`config.mk`:
```
export PLATFORM = ihp-sg13g2
export DESIGN_NAME = bcd_down_counter_flat
export DESIGN_NICKNAME = d
export VERILOG_FILES = /design/src/rtl/bcd_down_counter_if.sv /design/src/rtl/bcd_down_counter.sv /design/src/flat_wrapper.sv
export SDC_FILE = /design/constraint.sdc
export NUM_CORES = 1
export LEC_CHECK = 0
export BUFFER_PORTS_ARGS = -buffer_cell sg13g2_buf_2
export CAP_MARGIN = 20
export CORE_MARGIN = 35
export CORE_UTILIZATION = 50
export DETAILED_ROUTE_END_ITERATION = 6
export HOLD_SLACK_MARGIN = 0.12
export PLACE_DENSITY = 0.77
export SYNTH_ARGS = -nofsm -noshare
export SYNTH_HDL_FRONTEND = slang
export SYNTH_SLANG_ARGS = --single-unit
export TNS_END_PERCENT = 30
```
`constraint.sdc`:
```
create_clock -name clk -period 1.2 [get_ports clk]
set_clock_uncertainty 0.15 [all_clocks]
set_input_delay 0.24 -clock clk [delete_from_list [all_inputs] [get_ports clk]]
set_output_delay 0.24 -clock clk [all_outputs]
set_load 0.02 [all_outputs]
```
`src/rtl/bcd_down_counter_if.sv`:
```
// Bus interface for the cascaded BCD down counter: control strobes and
// reload data flow from the master into the counter; count and status
// flags flow back out.
interface bcd_down_counter_if #(
  parameter int DIGITS = 4
);
  localparam int WID = 4 * DIGITS;

  logic           tick;
  logic           start;
  logic           stop;
  logic           oneshot;
  logic           wr_reload;
  logic [WID-1:0] reload_din;
  logic           force_load;
  logic [WID-1:0] count;
  logic           running;
  logic           underflow;
  logic           zero;

  modport master (
    output tick, start, stop, oneshot, wr_reload, reload_din, force_load,
    input  count, running, underflow, zero
  );

  modport slave (
    input  tick, start, stop, oneshot, wr_reload, reload_din, force_load,
    output count, running, underflow, zero
  );
endinterface

```
`src/rtl/bcd_down_counter.sv`:
```
// Multi-digit BCD down counter with reload register, one-shot and
// continuous modes, a one-cycle underflow pulse and a zero flag.
// Digit 0 sits in the low nibble; borrows ripple upward through the digits.
module bcd_down_counter #(
  parameter int DIGITS = 4,
  parameter int WID    = 4 * DIGITS
) (
  input  logic               clk,
  input  logic               rst_n,
  bcd_down_counter_if.slave  bus
);

  localparam logic [0:0] ST_STOP = 1'b0;
  localparam logic [0:0] ST_RUN  = 1'b1;

  logic [0:0]     state_q, state_d;
  logic [WID-1:0] count_q, count_d;
  logic [WID-1:0] reload_q, reload_d;
  logic           underflow_q, underflow_d;
  logic           countEn;
  logic           underflowEvt;

  // Ripple a borrow from digit 0 upward. A zero digit wraps to 9 and passes
  // the borrow on; any other digit (including non-BCD A..F) just drops by one
  // in binary and absorbs the borrow, so invalid codes are never corrected.
  function automatic logic [WID-1:0] bcdDecrement(input logic [WID-1:0] value,
                                                  input logic           borrowIn);
    logic           borrow;
    logic [3:0]     digit;
    logic [WID-1:0] result;
    borrow = borrowIn;
    result = value;
    for (int i = 0; i < DIGITS; i++) begin
      digit = value[4*i +: 4];
      if (borrow) begin
        if (digit == 4'd0) begin
          result[4*i +: 4] = 4'd9;
          borrow           = 1'b1;
        end else begin
          result[4*i +: 4] = digit - 4'd1;
          borrow           = 1'b0;
        end
      end
    end
    return result;
  endfunction

  // Next-state decode: force_load beats underflow beats plain decrement,
  // stop beats start, and a tick is judged against the current state only.
  always_comb begin
    countEn      = bus.tick && (state_q == ST_RUN);
    underflowEvt = countEn && (count_q == '0);

    reload_d = bus.wr_reload ? bus.reload_din : reload_q;

    count_d = count_q;
    if (bus.force_load) begin
      count_d = bus.wr_reload ? bus.reload_din : reload_q;
    end else if (underflowEvt) begin
      count_d = reload_q;
    end else if (countEn) begin
      count_d = bcdDecrement(count_q, countEn);
    end

    underflow_d = underflowEvt && !bus.force_load;

    state_d = state_q;
    if (bus.stop) begin
      state_d = ST_STOP;
    end else if ((state_q == ST_STOP) && bus.start) begin
      state_d = ST_RUN;
    end else if (underflow_d && bus.oneshot) begin
      state_d = ST_STOP;
    end
  end

  // Register update with synchronous active-low reset overriding all inputs.
  always_ff @(posedge clk) begin
    if (!rst_n) begin
      state_q     <= ST_STOP;
      count_q     <= '0;
      reload_q    <= '0;
      underflow_q <= 1'b0;
    end else begin
      state_q     <= state_d;
      count_q     <= count_d;
      reload_q    <= reload_d;
      underflow_q <= underflow_d;
    end
  end

  assign bus.count     = count_q;
  assign bus.running   = (state_q == ST_RUN);
  assign bus.underflow = underflow_q;
  assign bus.zero      = (count_q == '0);

endmodule

```
`src/flat_wrapper.sv`:
```
// flat-port wrapper written by rule: the top's interface ports become plain ports
module bcd_down_counter_flat 
#(
  parameter int DIGITS = 4,
  parameter int WID    = 4 * DIGITS
)
  (clk, rst_n, bus_tick, bus_start, bus_stop, bus_oneshot, bus_wr_reload, bus_reload_din, bus_force_load, bus_count, bus_running, bus_underflow, bus_zero);
  bcd_down_counter_if #(.DIGITS(DIGITS)) bus_i ();
  input  logic clk;
  input  logic rst_n;
  input wire logic [$bits(bus_i.tick)-1:0] bus_tick;
  input wire logic [$bits(bus_i.start)-1:0] bus_start;
  input wire logic [$bits(bus_i.stop)-1:0] bus_stop;
  input wire logic [$bits(bus_i.oneshot)-1:0] bus_oneshot;
  input wire logic [$bits(bus_i.wr_reload)-1:0] bus_wr_reload;
  input wire logic [$bits(bus_i.reload_din)-1:0] bus_reload_din;
  input wire logic [$bits(bus_i.force_load)-1:0] bus_force_load;
  output wire logic [$bits(bus_i.count)-1:0] bus_count;
  output wire logic [$bits(bus_i.running)-1:0] bus_running;
  output wire logic [$bits(bus_i.underflow)-1:0] bus_underflow;
  output wire logic [$bits(bus_i.zero)-1:0] bus_zero;
  assign bus_i.tick = bus_tick;
  assign bus_i.start = bus_start;
  assign bus_i.stop = bus_stop;
  assign bus_i.oneshot = bus_oneshot;
  assign bus_i.wr_reload = bus_wr_reload;
  assign bus_i.reload_din = bus_reload_din;
  assign bus_i.force_load = bus_force_load;
  assign bus_count = bus_i.count;
  assign bus_running = bus_i.running;
  assign bus_underflow = bus_i.underflow;
  assign bus_zero = bus_i.zero;
  bcd_down_counter #(.DIGITS(DIGITS), .WID(WID)) u_core (.clk(clk), .rst_n(rst_n), .bus(bus_i));
endmodule
```
==> results of run 1 <==
[placed cells by master (no fill, tap or decap), types with 2 or more instances in the layout]
cell type and n:
buf_1 53, buf_2 51, tiehi 34, nor2_1 30, dfrbpq_1 29, o21ai_1 28
a21oi_1 21, nand2_1 15, and2_1 14, buf_4 11, dlygate4sd3_1 11, a221oi_1 10
inv_1 9, mux2_1 8, nor2b_1 7, nor3_1 7, nand3_1 5, dfrbpq_2 5
nor4_2 4, xnor2_1 4, buf_8 4, mux2_2 3, nand2_2 3, or2_2 2
a22oi_1 2
[final cells by class]
| type | instances | area [sq um] |
|---|---|---|
| clock buffer | 10 | 137.9 |
| clock inverter | 6 | 32.66 |
| fill | 323 | 1651 |
| inverter | 4 | 27.22 |
| multi-input combinational | 175 | 1793 |
| sequential | 34 | 1675 |
| tie | 34 | 246.8 |
| timing repair buffer | 120 | 1143 |
[power by group]
group | switching (W) | total, W | internal, W
clock network | 0.000287 | 0.000586 | 0.000299
logic | 0.000244 | 0.000469 | 0.000225
registers | 0.0000265 | 0.00164 | 0.00161
[sequential cells by signal, summed over array words and instances, names as in the netlist]
name,flops
u_core.bus.running,1
u_core.reload_q,16
u_core.bus.underflow,1
u_core.bus.count,16
[logic make-up (layout without fill, tap and decap cells)]
| family | after synthesis | in the layout | synth area share [%] |
|---|---|---|---|
| flip-flops | 34 | 34 | 46.27 |
| multiplexers | 11 | 11 | 5.696 |
| AND/OR/NAND/NOR | 97 | 97 | 23.84 |
| buffers and inverters | 14 | 140 | 4.637 |
| AO/OA/AOI/OAI | 62 | 62 | 17.34 |
| other | 1 | 34 | 0.2016 |
| XOR/XNOR | 5 | 5 | 2.016 |
[tightest hold or removal path, cell delays in order]
cell and delay (ns):
buf_2 0.06, mux2_1 0.12, and2_1 0.07
[cells in the mapped netlist, drive strengths merged]
master / instances
a22oi: 2
xnor2: 4
a221oi: 10
mux2: 11
and2: 14
tiehi: 1
dlygate4sd2: 1
nor3: 8
nand2b: 1
nor2: 31
nor4: 5
nand3: 5
and4: 1
nand2: 18
nor2b: 8
or2: 3
inv: 4
nand3b: 1
nand4: 1
buf: 9
dfrbpq: 34
a21oi: 21
o21ai: 28
or4: 1
xor2: 1
a21o: 1
[metrics by stage]
stage	TNS (ns)	area, sq um	hold WS (ns)
final	-2.028	5055	0.1423
after global routing	-3.334	5055	0.1387
after CTS	-1.925	4997	0.1348
after detailed placement	-1.117	4543	0.1344
after global placement	-0.7972	4543	0.1341
after floorplan	-2.247	3845	0.1165
[worst paths after layout]
| check | startpoint | to | depth (start not counted) |
|---|---|---|---|
| max reg2reg | u_core.bus.count[11]$_SDFFE_PN0P_ | u_core.bus.count[12]$_SDFFE_PN0P_ | 8 |
| min reg2reg | u_core.reload_q[12]$_SDFF_PN0_ | u_core.bus.count[12]$_SDFFE_PN0P_ | 2 |
| min | bus_reload_din[11] | u_core.reload_q[11]$_SDFF_PN0_ | 3 |
| max | u_core.bus.count[0]$_SDFFE_PN0P_ | bus_zero | 5 |
[routing by layer]
metal / wire length [um] / vias to the layer above / share of wire [%] / GRT usage, %
Metal5: 0 / - / 0 / 0
Metal4: 432 / 0 / 4.9 / 0.03670
Metal3: 3677 / 75 / 41 / 7.820
Metal2: 4754 / 898 / 54 / 12.62
Metal1: - / 1109 / - / -
[repair_timing]
item / CTS / global route
setup buffers: 6 / 5
pin swaps: 10 / 6
endpoints found under the setup margin: 19 / 21
hold endpoints to repair: 12 / 0
gates resized for setup: 10 / 7
hold buffers: 11 / 0
==> flow_metrics.tcl, run 1 <==
set metrics [dict create \
    status "finished, violations left" \
    violations "setup timing" \
    synth-seq-cells 34 \
    path_class "register to output port" \
    cpMostUsedCell "buf_8" \
    slew_headroom_pct 91.45 \
    p_leak_nw 133.0 \
    remaining_drc_errors 0 \
    synthCells 224 \
    h-tree-depth 3 \
    reg2reg_setup_slack_ns -0.17 \
    grt.total_usage_pct 4.996 \
    fin_ws_ns -0.2035 \
    fp.dieH_um 154.9 \
    ys_types 35 \
    die_x_um 154.9 \
    vias_per_cell 5.436 \
    ant_nets 0 \
    areaGrowthSynthToFinish_pct 40.42 \
    setup_viol 18 \
    drv_fanout 0 \
    dieArea_sq_mm 0.02398 \
    core_sq_mm 0.006706 \
    io_buffers 42 \
    ir_worst_vdd_v 0.006708 \
    fin_nets 402 \
    slew_viol_final 0 \
    first_iter_violations 141 \
    dp_cells 345 \
    io_pins 43 \
    critPathArrivalTime_ns 1.01 \
    drive_gt1_share_pct 22.98 \
    stdcell_count 383 \
    num_vias 2082 \
    start_util_pct 53.68 \
    cp_slowest_cell "or4_2" \
    synth_area_sq_mm 0.003600 \
    rsz0062_at_grt "yes" \
    synth_area_leaders "dfrbpq_1 (46%), o21ai_1 (7.1%), nor2_1 (6.3%), a21oi_1 (5.3%), a221oi_1 (4.0%)" \
    yosys.area.top_type "dfrbpq_1" \
    firstDrtPassIters 5 \
    globalRouteOverflowTotal 0 \
    clkSinkCount 34 \
    ys_warn_count 1 \
    crit_family "simple AND/OR/NAND/NOR gates" \
    antenna_found_initial 0 \
    worst_path_largest_cell_delay_ns 0.26 \
    root_buffer "buf_4" \
    clk_latency_ns 0.23 \
    hp-class "primary input to register" \
    place.gp.congestion 0.4935 \
    hold_viol_final 0 \
    antenna_cells 0 \
    taps 0 \
    cp_max_fo 2 \
    cts_buffers 9 \
    cp_cell_sequence "or4_2 -> buf_8 -> or2_2 -> inv_4 -> buf_8" \
    startpoint_type "register" \
    cts_tree "done" \
    crit_buf_inv 3 \
    dpl.hpwl_mm 6.870 \
    cts.clk_slew.worst_paths_ns 0.04 \
    dp_slack_ns -0.1100 \
    rows 21 \
    grt_pass1_vias 2095 \
    avgSynthCellArea_sq_um 16.07 \
    power.total_w 0.002695 \
    period_needed_ns 1.404 \
    seq_area_frac_synth_pct 46.27 \
    synth_top_area_share_pct 46.27 \
    grt_max_degree 9 \
    wl_per_cell_um 23.14 \
    drv_cap 0 \
    worstPathRequired_ns 0.81 \
    wl_mm 8.864 \
    crit_path_end_kind "output port" \
    p_per_area_mw_per_mm2 533.2 \
    final_core_util_pct 75.38 \
    grt_pass1_wl_mm 13.55 \
    cts_buffer_depth 2 \
    tightest_slew_ns 0.2143 \
    fmax_mhz 712.5 \
    fin_crit_sh_pct 117.0 \
]
Note: power is estimated with default switching activity, not from simulation.
==> run 2, diff against run 1 <==
PLACE_DENSITY = 0.79   (was 0.77)
==> flow_metrics.tcl, run 2 (same netlist as run 1, synthesis figures left out) <==
set metrics [dict create \
    cp.depth 5 \
    slew_headroom_pct 90.22 \
    r2r-end "u_core.bus.count[15]$_SDFFE_PN0P_" \
    ant_nets 0 \
    first_iter_violations 185 \
    wl_per_cell_um 24.11 \
    drv_cap 0 \
    cts_buffers 9 \
    cp_max_fo 2 \
    fin_ws_ns -0.2164 \
    grt_pass1_vias 2108 \
    worstReg2RegStart "u_core.bus.count[7]$_SDFFE_PN0P_" \
    antenna_cells 0 \
    core_sq_mm 0.006706 \
    place.gp.congestion 0.4887 \
    stdcell_count 372 \
    min_path_cells 2 \
    status "finished, violations left" \
    wl_mm 8.968 \
    multiInputGateArea_sq_mm 0.001805 \
    io_pins 43 \
    period_needed_ns 1.416 \
    grt.total_usage_pct 5.017 \
    hold_viol_final 0 \
    tightest_slew_ns 0.2452 \
    die_x_um 154.9 \
    slew_viol_final 0 \
    globalRouteOverflowTotal 0 \
    dieArea_sq_mm 0.02398 \
    rsz0062_at_grt "yes" \
    drv_fanout 0 \
    cts.clk_slew.worst_paths_ns 0.04 \
    fill_cells 317 \
    setup_viol 19 \
    io_buffers 42 \
    cts_buffer_depth 2 \
    grt_pass1_wl_mm 13.59 \
    crit_buf_inv 2 \
    cp_slowest_cell "dfrbpq_1" \
    final_common_cell "buf_1" \
    cts_tree "done" \
    fp.dieH_um 154.9 \
    hp-class "register to register" \
    grt_max_degree 9 \
    ff_latch_area_sq_mm 0.001675 \
    p_per_area_mw_per_mm2 533.5 \
    num_vias 2076 \
    power.total_w 0.002672 \
    min_to "u_core.bus.count[12]$_SDFFE_PN0P_" \
    p_leak_nw 137.7 \
    drive_gt1_share_pct 23.12 \
    r2r_cells 7 \
    startpoint_type "register" \
    root_buffer "buf_4" \
    final_cell_mix "buf_1 (47), buf_2 (44), tiehi (34)" \
    crit_family "simple AND/OR/NAND/NOR gates" \
    dpl.hpwl_mm 6.842 \
    remaining_drc_errors 0 \
    vias_per_cell 5.581 \
    ir_worst_vdd_v 0.004702 \
    crit_path_end_kind "output port" \
    worstPathRequired_ns 0.81 \
    path_class "register to output port" \
    clk_latency_ns 0.23 \
    areaGrowthSynthToFinish_pct 39.16 \
    h-tree-depth 3 \
    rows 21 \
    tns_ns -2.822 \
    firstDrtPassIters 4 \
    critPathArrivalTime_ns 1.03 \
    reg2reg_setup_slack_ns -0.19 \
    clkSinkCount 34 \
    antenna_found_initial 0 \
    dp_slack_ns -0.1756 \
    worstHoldStart "u_core.reload_q[12]$_SDFF_PN0_" \
    fin_crit_sh_pct 118.0 \
    start_util_pct 53.68 \
    fmax_mhz 706.0 \
    violations "setup timing" \
    worst_path_largest_cell_delay_ns 0.19 \
    taps 0 \
    cp_cell_sequence "nor4_2 -> nand3_1 -> or2_2 -> inv_4 -> buf_8" \
    fin_nets 392 \
    dp_cells 338 \
]
==> run 2: changes by cell type in the layout (fill, tap and decap cells not counted), sizes merged <==
| cell | delta |
|---|---|
| buf | -12 |
| dlygate4sd3 | +1 |
==> run 2: how the worst max path moves through the flow <==
stage,startpoint,endpoint,slack [ns]
global route,u_core.bus.count[11]$_SDFFE_PN0P_,bus_zero,-0.29
detailed placement,u_core.bus.count[0]$_SDFFE_PN0P_,u_core.bus.count[4]$_SDFFE_PN0P_,-0.18
CTS,u_core.bus.count[0]$_SDFFE_PN0P_,bus_zero,-0.23
global placement,u_core.bus.count[0]$_SDFFE_PN0P_,u_core.bus.count[4]$_SDFFE_PN0P_,-0.13
floorplan,u_core.bus.count[1]$_SDFFE_PN0P_,u_core.bus.count[6]$_SDFFE_PN0P_,-0.16
finish,u_core.bus.count[7]$_SDFFE_PN0P_,bus_zero,-0.22
==> run 2: worst min-delay path, delay by kind of cell (launching register included) <==
| kind | cells | cell delay [ns] |
|---|---|---|
| flops | 1 | 0.18 |
| compound gates | 1 | 0.05 |
| simple gates | 1 | 0.03 |
==> run 2: cell type report <==
type	instances	share of cell area (%)
multi-input combinational	175	36.04
sequential	34	33.43
timing repair buffer	110	21.80
tie	34	4.926
clock buffer	9	2.608
clock inverter	6	0.6519
inverter	4	0.5433
==> run 2: through the flow <==
stage | hold WS, ns | cell area (sq um) | utilization [%]
detailed placement | 0.1286 | 4514 | 67.32
global placement | 0.1314 | 4514 | 67.32
finish | 0.1350 | 5010 | 74.70
global route | 0.1372 | 5010 | 74.70
CTS | 0.1394 | 4990 | 74.40
floorplan | 0.1165 | 3845 | -
==> run 2: timing repair <==
item / 4_1_cts / 5_1_grt
endpoints found under the setup margin: 19 / 19
setup buffers: 5 / 2
hold buffers: 12 / 0
pin swaps: 20 / 5
gates resized for setup: 14 / 2
hold endpoints to repair: 10 / 0
==> run 2: routing by layer <==
layer	GRT usage, %	wire [um]
Metal5	0	0
Metal2	13.28	4992
Metal4	0.07339	362
Metal3	7.339	3612
==> run 2: report_power, final <==
group	internal, W	switching, W
registers	0.00161	0.0000269
logic	0.000215	0.000241
clock network	0.000290	0.000287
total	0.00212	0.000554
==> run 3, diff against run 2 <==
ABC_AREA = 1   (was not set)
CORE_UTILIZATION = 30   (was 50)
PLACE_DENSITY = 0.53   (was 0.79)
==> flow_metrics.tcl, run 3 <==
set metrics [dict create \
    r2r-end "u_core.bus.running$_SDFFE_PP0P_" \
    cts.clk_slew.worst_paths_ns 0.05 \
    fp.dieH_um 178.2 \
    final_cell_mix "buf_1 (69), buf_2 (47), o21ai_1 (34), tiehi (34), dfrbpq_1 (31)" \
    fmax_mhz 692.1 \
    rsz0062_at_grt "yes" \
    drv_cap 0 \
    grt_pass1_vias 2156 \
    cp.depth 8 \
    core_sq_mm 0.01102 \
    taps 0 \
    grt_pass1_wl_mm 13.90 \
    drv_fanout 0 \
    dpl.hpwl_mm 7.145 \
    wl_mm 9.044 \
    rows 27 \
    p_leak_nw 387.4 \
    crit_end "bus_zero" \
    wl_metal2_mm 4.867 \
    crit_family "simple AND/OR/NAND/NOR gates" \
    fin_nets 435 \
    hold_viol_final 0 \
    avgSynthCellArea_sq_um 14.21 \
    startpoint_type "register" \
    metal3_length_mm 4.043 \
    p_seq_share_pct 58.5 \
    io_pins 43 \
    tightest_slew_ns 0.2060 \
    synth_area_sq_mm 0.003511 \
    dieArea_sq_mm 0.03175 \
    synthCells 247 \
    ff_latch_area_sq_mm 0.001671 \
    grt_max_degree 9 \
    worst_path_largest_cell_delay_ns 0.18 \
    yosys_most_used_dff "dfrbpq_1" \
    worstPathRequired_ns 0.81 \
    seq_area_frac_synth_pct 47.44 \
    multiInputGateArea_sq_mm 0.001727 \
    fin_ws_ns -0.2450 \
    period_needed_ns 1.445 \
    ir_worst_vdd_v 0.004706 \
    status "finished, violations left" \
    synth_area_leaders "dfrbpq_1 (47%), o21ai_1 (8.8%), nor2_1 (6.6%), nand2_1 (5.8%), a21oi_1 (5.7%)" \
    r2r_cells 11 \
    violations "setup timing" \
    die_x_um 178.2 \
    ant_nets 0 \
    synth_top_area_share_pct 47.44 \
    yosys.area.top_type "dfrbpq_1" \
    ys_warn_count 1 \
    p_per_area_mw_per_mm2 552.6 \
    start_util_pct 31.85 \
    clk_latency_ns 0.24 \
    crit_path_end_kind "output port" \
    synth-seq-cells 34 \
    io_buffers 42 \
    cp_cell_sequence "nor2_2 -> nand3_1 -> nor2_2 -> buf_2 -> nand3_1 -> buf_1 -> inv_2 -> buf_8" \
    final_common_cell "buf_1" \
    cp_max_fo 2 \
    worstReg2RegStart "u_core.bus.count[8]$_SDFFE_PN0P_" \
    swShare_pct 22.92 \
    drive_gt1_share_pct 23.32 \
    antenna_cells 0 \
    fill_cells 716 \
    firstDrtPassIters 4 \
    setup_viol 19 \
    cts_tree "done" \
    slew_headroom_pct 91.79 \
    path_class "register to output port" \
    dr_wl_metal4_um 133 \
    crit_start "u_core.bus.count[5]$_SDFFE_PN0P_" \
    num_vias 2015 \
    antenna_found_initial 0 \
    cts_buffer_depth 2 \
    intPower_w 0.002193 \
    clkSinkCount 34 \
    cp_slowest_cell "dfrbpq_1" \
    place.gp.congestion 0.5186 \
    cts_buffers 9 \
    slew_viol_final 0 \
    areaGrowthSynthToFinish_pct 46.67 \
    combinationalPowerShare_pct 20.2 \
    p_switching_w 0.0006523 \
    stdcell_count 416 \
    tns_ns -3.326 \
    remaining_drc_errors 0 \
    p_clk_share_pct 21.3 \
    dp_cells 382 \
    h-tree-depth 3 \
    critPathArrivalTime_ns 1.05 \
    reg2reg_setup_slack_ns -0.21 \
    hp-class "primary input to register" \
    grt.total_usage_pct 4.009 \
    fin_crit_sh_pct 120.4 \
    vias_per_cell 4.844 \
    root_buffer "buf_4" \
    first_iter_violations 59 \
    ys_types 21 \
    yosys-top-cells-count "dfrbpq_1 (34), o21ai_1 (34), nor2_1 (32)" \
    wl_per_cell_um 21.74 \
    globalRouteOverflowTotal 0 \
    crit_buf_inv 4 \
]
[run 3: routing by layer]
layer	part of all wire, %	up-vias	global-route usage (%)
Metal1	-	1144	-
Metal2	54	848	9.590
Metal3	45	23	6.686
Metal4	1.5	0	0.05576
Metal5	0	-	0
[run 3: what timing repair did]
item,4_1_cts,5_1_grt
hold buffers,7,1
pin swaps,10,6
gates resized for setup,26,4
endpoints found under the hold margin,4,1
setup endpoints to repair,19,19
setup buffers,7,4
[run 3: through the flow]
step | power (W) | area [sq um] | setup slack, ns | hold slack (ns) | util, %
2_1_floorplan | 0.001972 | 3763 | -0.1783 | 0.1215 | -
3_3_place_gp | 0.002200 | 4636 | -0.1418 | 0.1369 | 42.06
3_5_place_dp | 0.002203 | 4636 | -0.1778 | 0.1398 | 42.06
4_1_cts | 0.002860 | 5095 | -0.2868 | 0.1220 | 46.22
5_1_grt | 0.003000 | 5149 | -0.3896 | 0.1243 | 46.72
6_report | 0.002846 | 5149 | -0.2450 | 0.1344 | 46.72
[run 3: worst min path at each step]
stage	startpoint	to	slack, ns	cells after the start
6_report	bus_reload_din[15]	u_core.reload_q[15]$_SDFF_PN0_	0.13	3
4_1_cts	bus_reload_din[15]	u_core.reload_q[15]$_SDFF_PN0_	0.12	3
3_3_place_gp	u_core.reload_q[2]$_SDFF_PN0_	u_core.bus.count[2]$_SDFFE_PN0P_	0.14	2
2_1_floorplan	u_core.reload_q[2]$_SDFF_PN0_	u_core.bus.count[2]$_SDFFE_PN0P_	0.12	2
5_1_grt	bus_reload_din[15]	u_core.reload_q[15]$_SDFF_PN0_	0.12	3
3_5_place_dp	u_core.reload_q[1]$_SDFF_PN0_	u_core.bus.count[1]$_SDFFE_PN0P_	0.14	2
[run 3: kinds of logic after synthesis]
kind of cell / after synthesis / synth area share (%)
mux: 5 / 2.584
compound gates: 64 / 17.36
other cells: 1 / 0.2067
xor+xnor: 2 / 0.8269
simple gates: 111 / 25.94
flops: 34 / 47.44
buf+inv: 30 / 5.633
[run 3: power by group through the flow]
stage | Sequential, W | Clock [W] | Combinational, W
6_report | 0.00166 | 0.000606 | 0.000575
5_1_grt | 0.00167 | 0.000686 | 0.000646
4_1_cts | 0.00166 | 0.000626 | 0.000571
3_5_place_dp | 0.00168 | 0 | 0.000524
3_3_place_gp | 0.00168 | 0 | 0.000522
2_1_floorplan | 0.00172 | 0 | 0.000251
[run 3: layout make-up]
class                   instances  share of cell area (%)
clock inverters                 6                  0.6342
tie cells                      34                   4.792
inverters                      20                   2.290
multi-input cells             182                   33.54
clock buffers                  10                   2.678
repair buffers                130                   23.61
flip-flops and latches         34                   32.45
[run 3: tightest hold or removal path: cells and delay by family]
family	cells	cell delay, ns
buffers and inverters	1	0.06
muxes	1	0.12
and+or+nand+nor	1	0.07
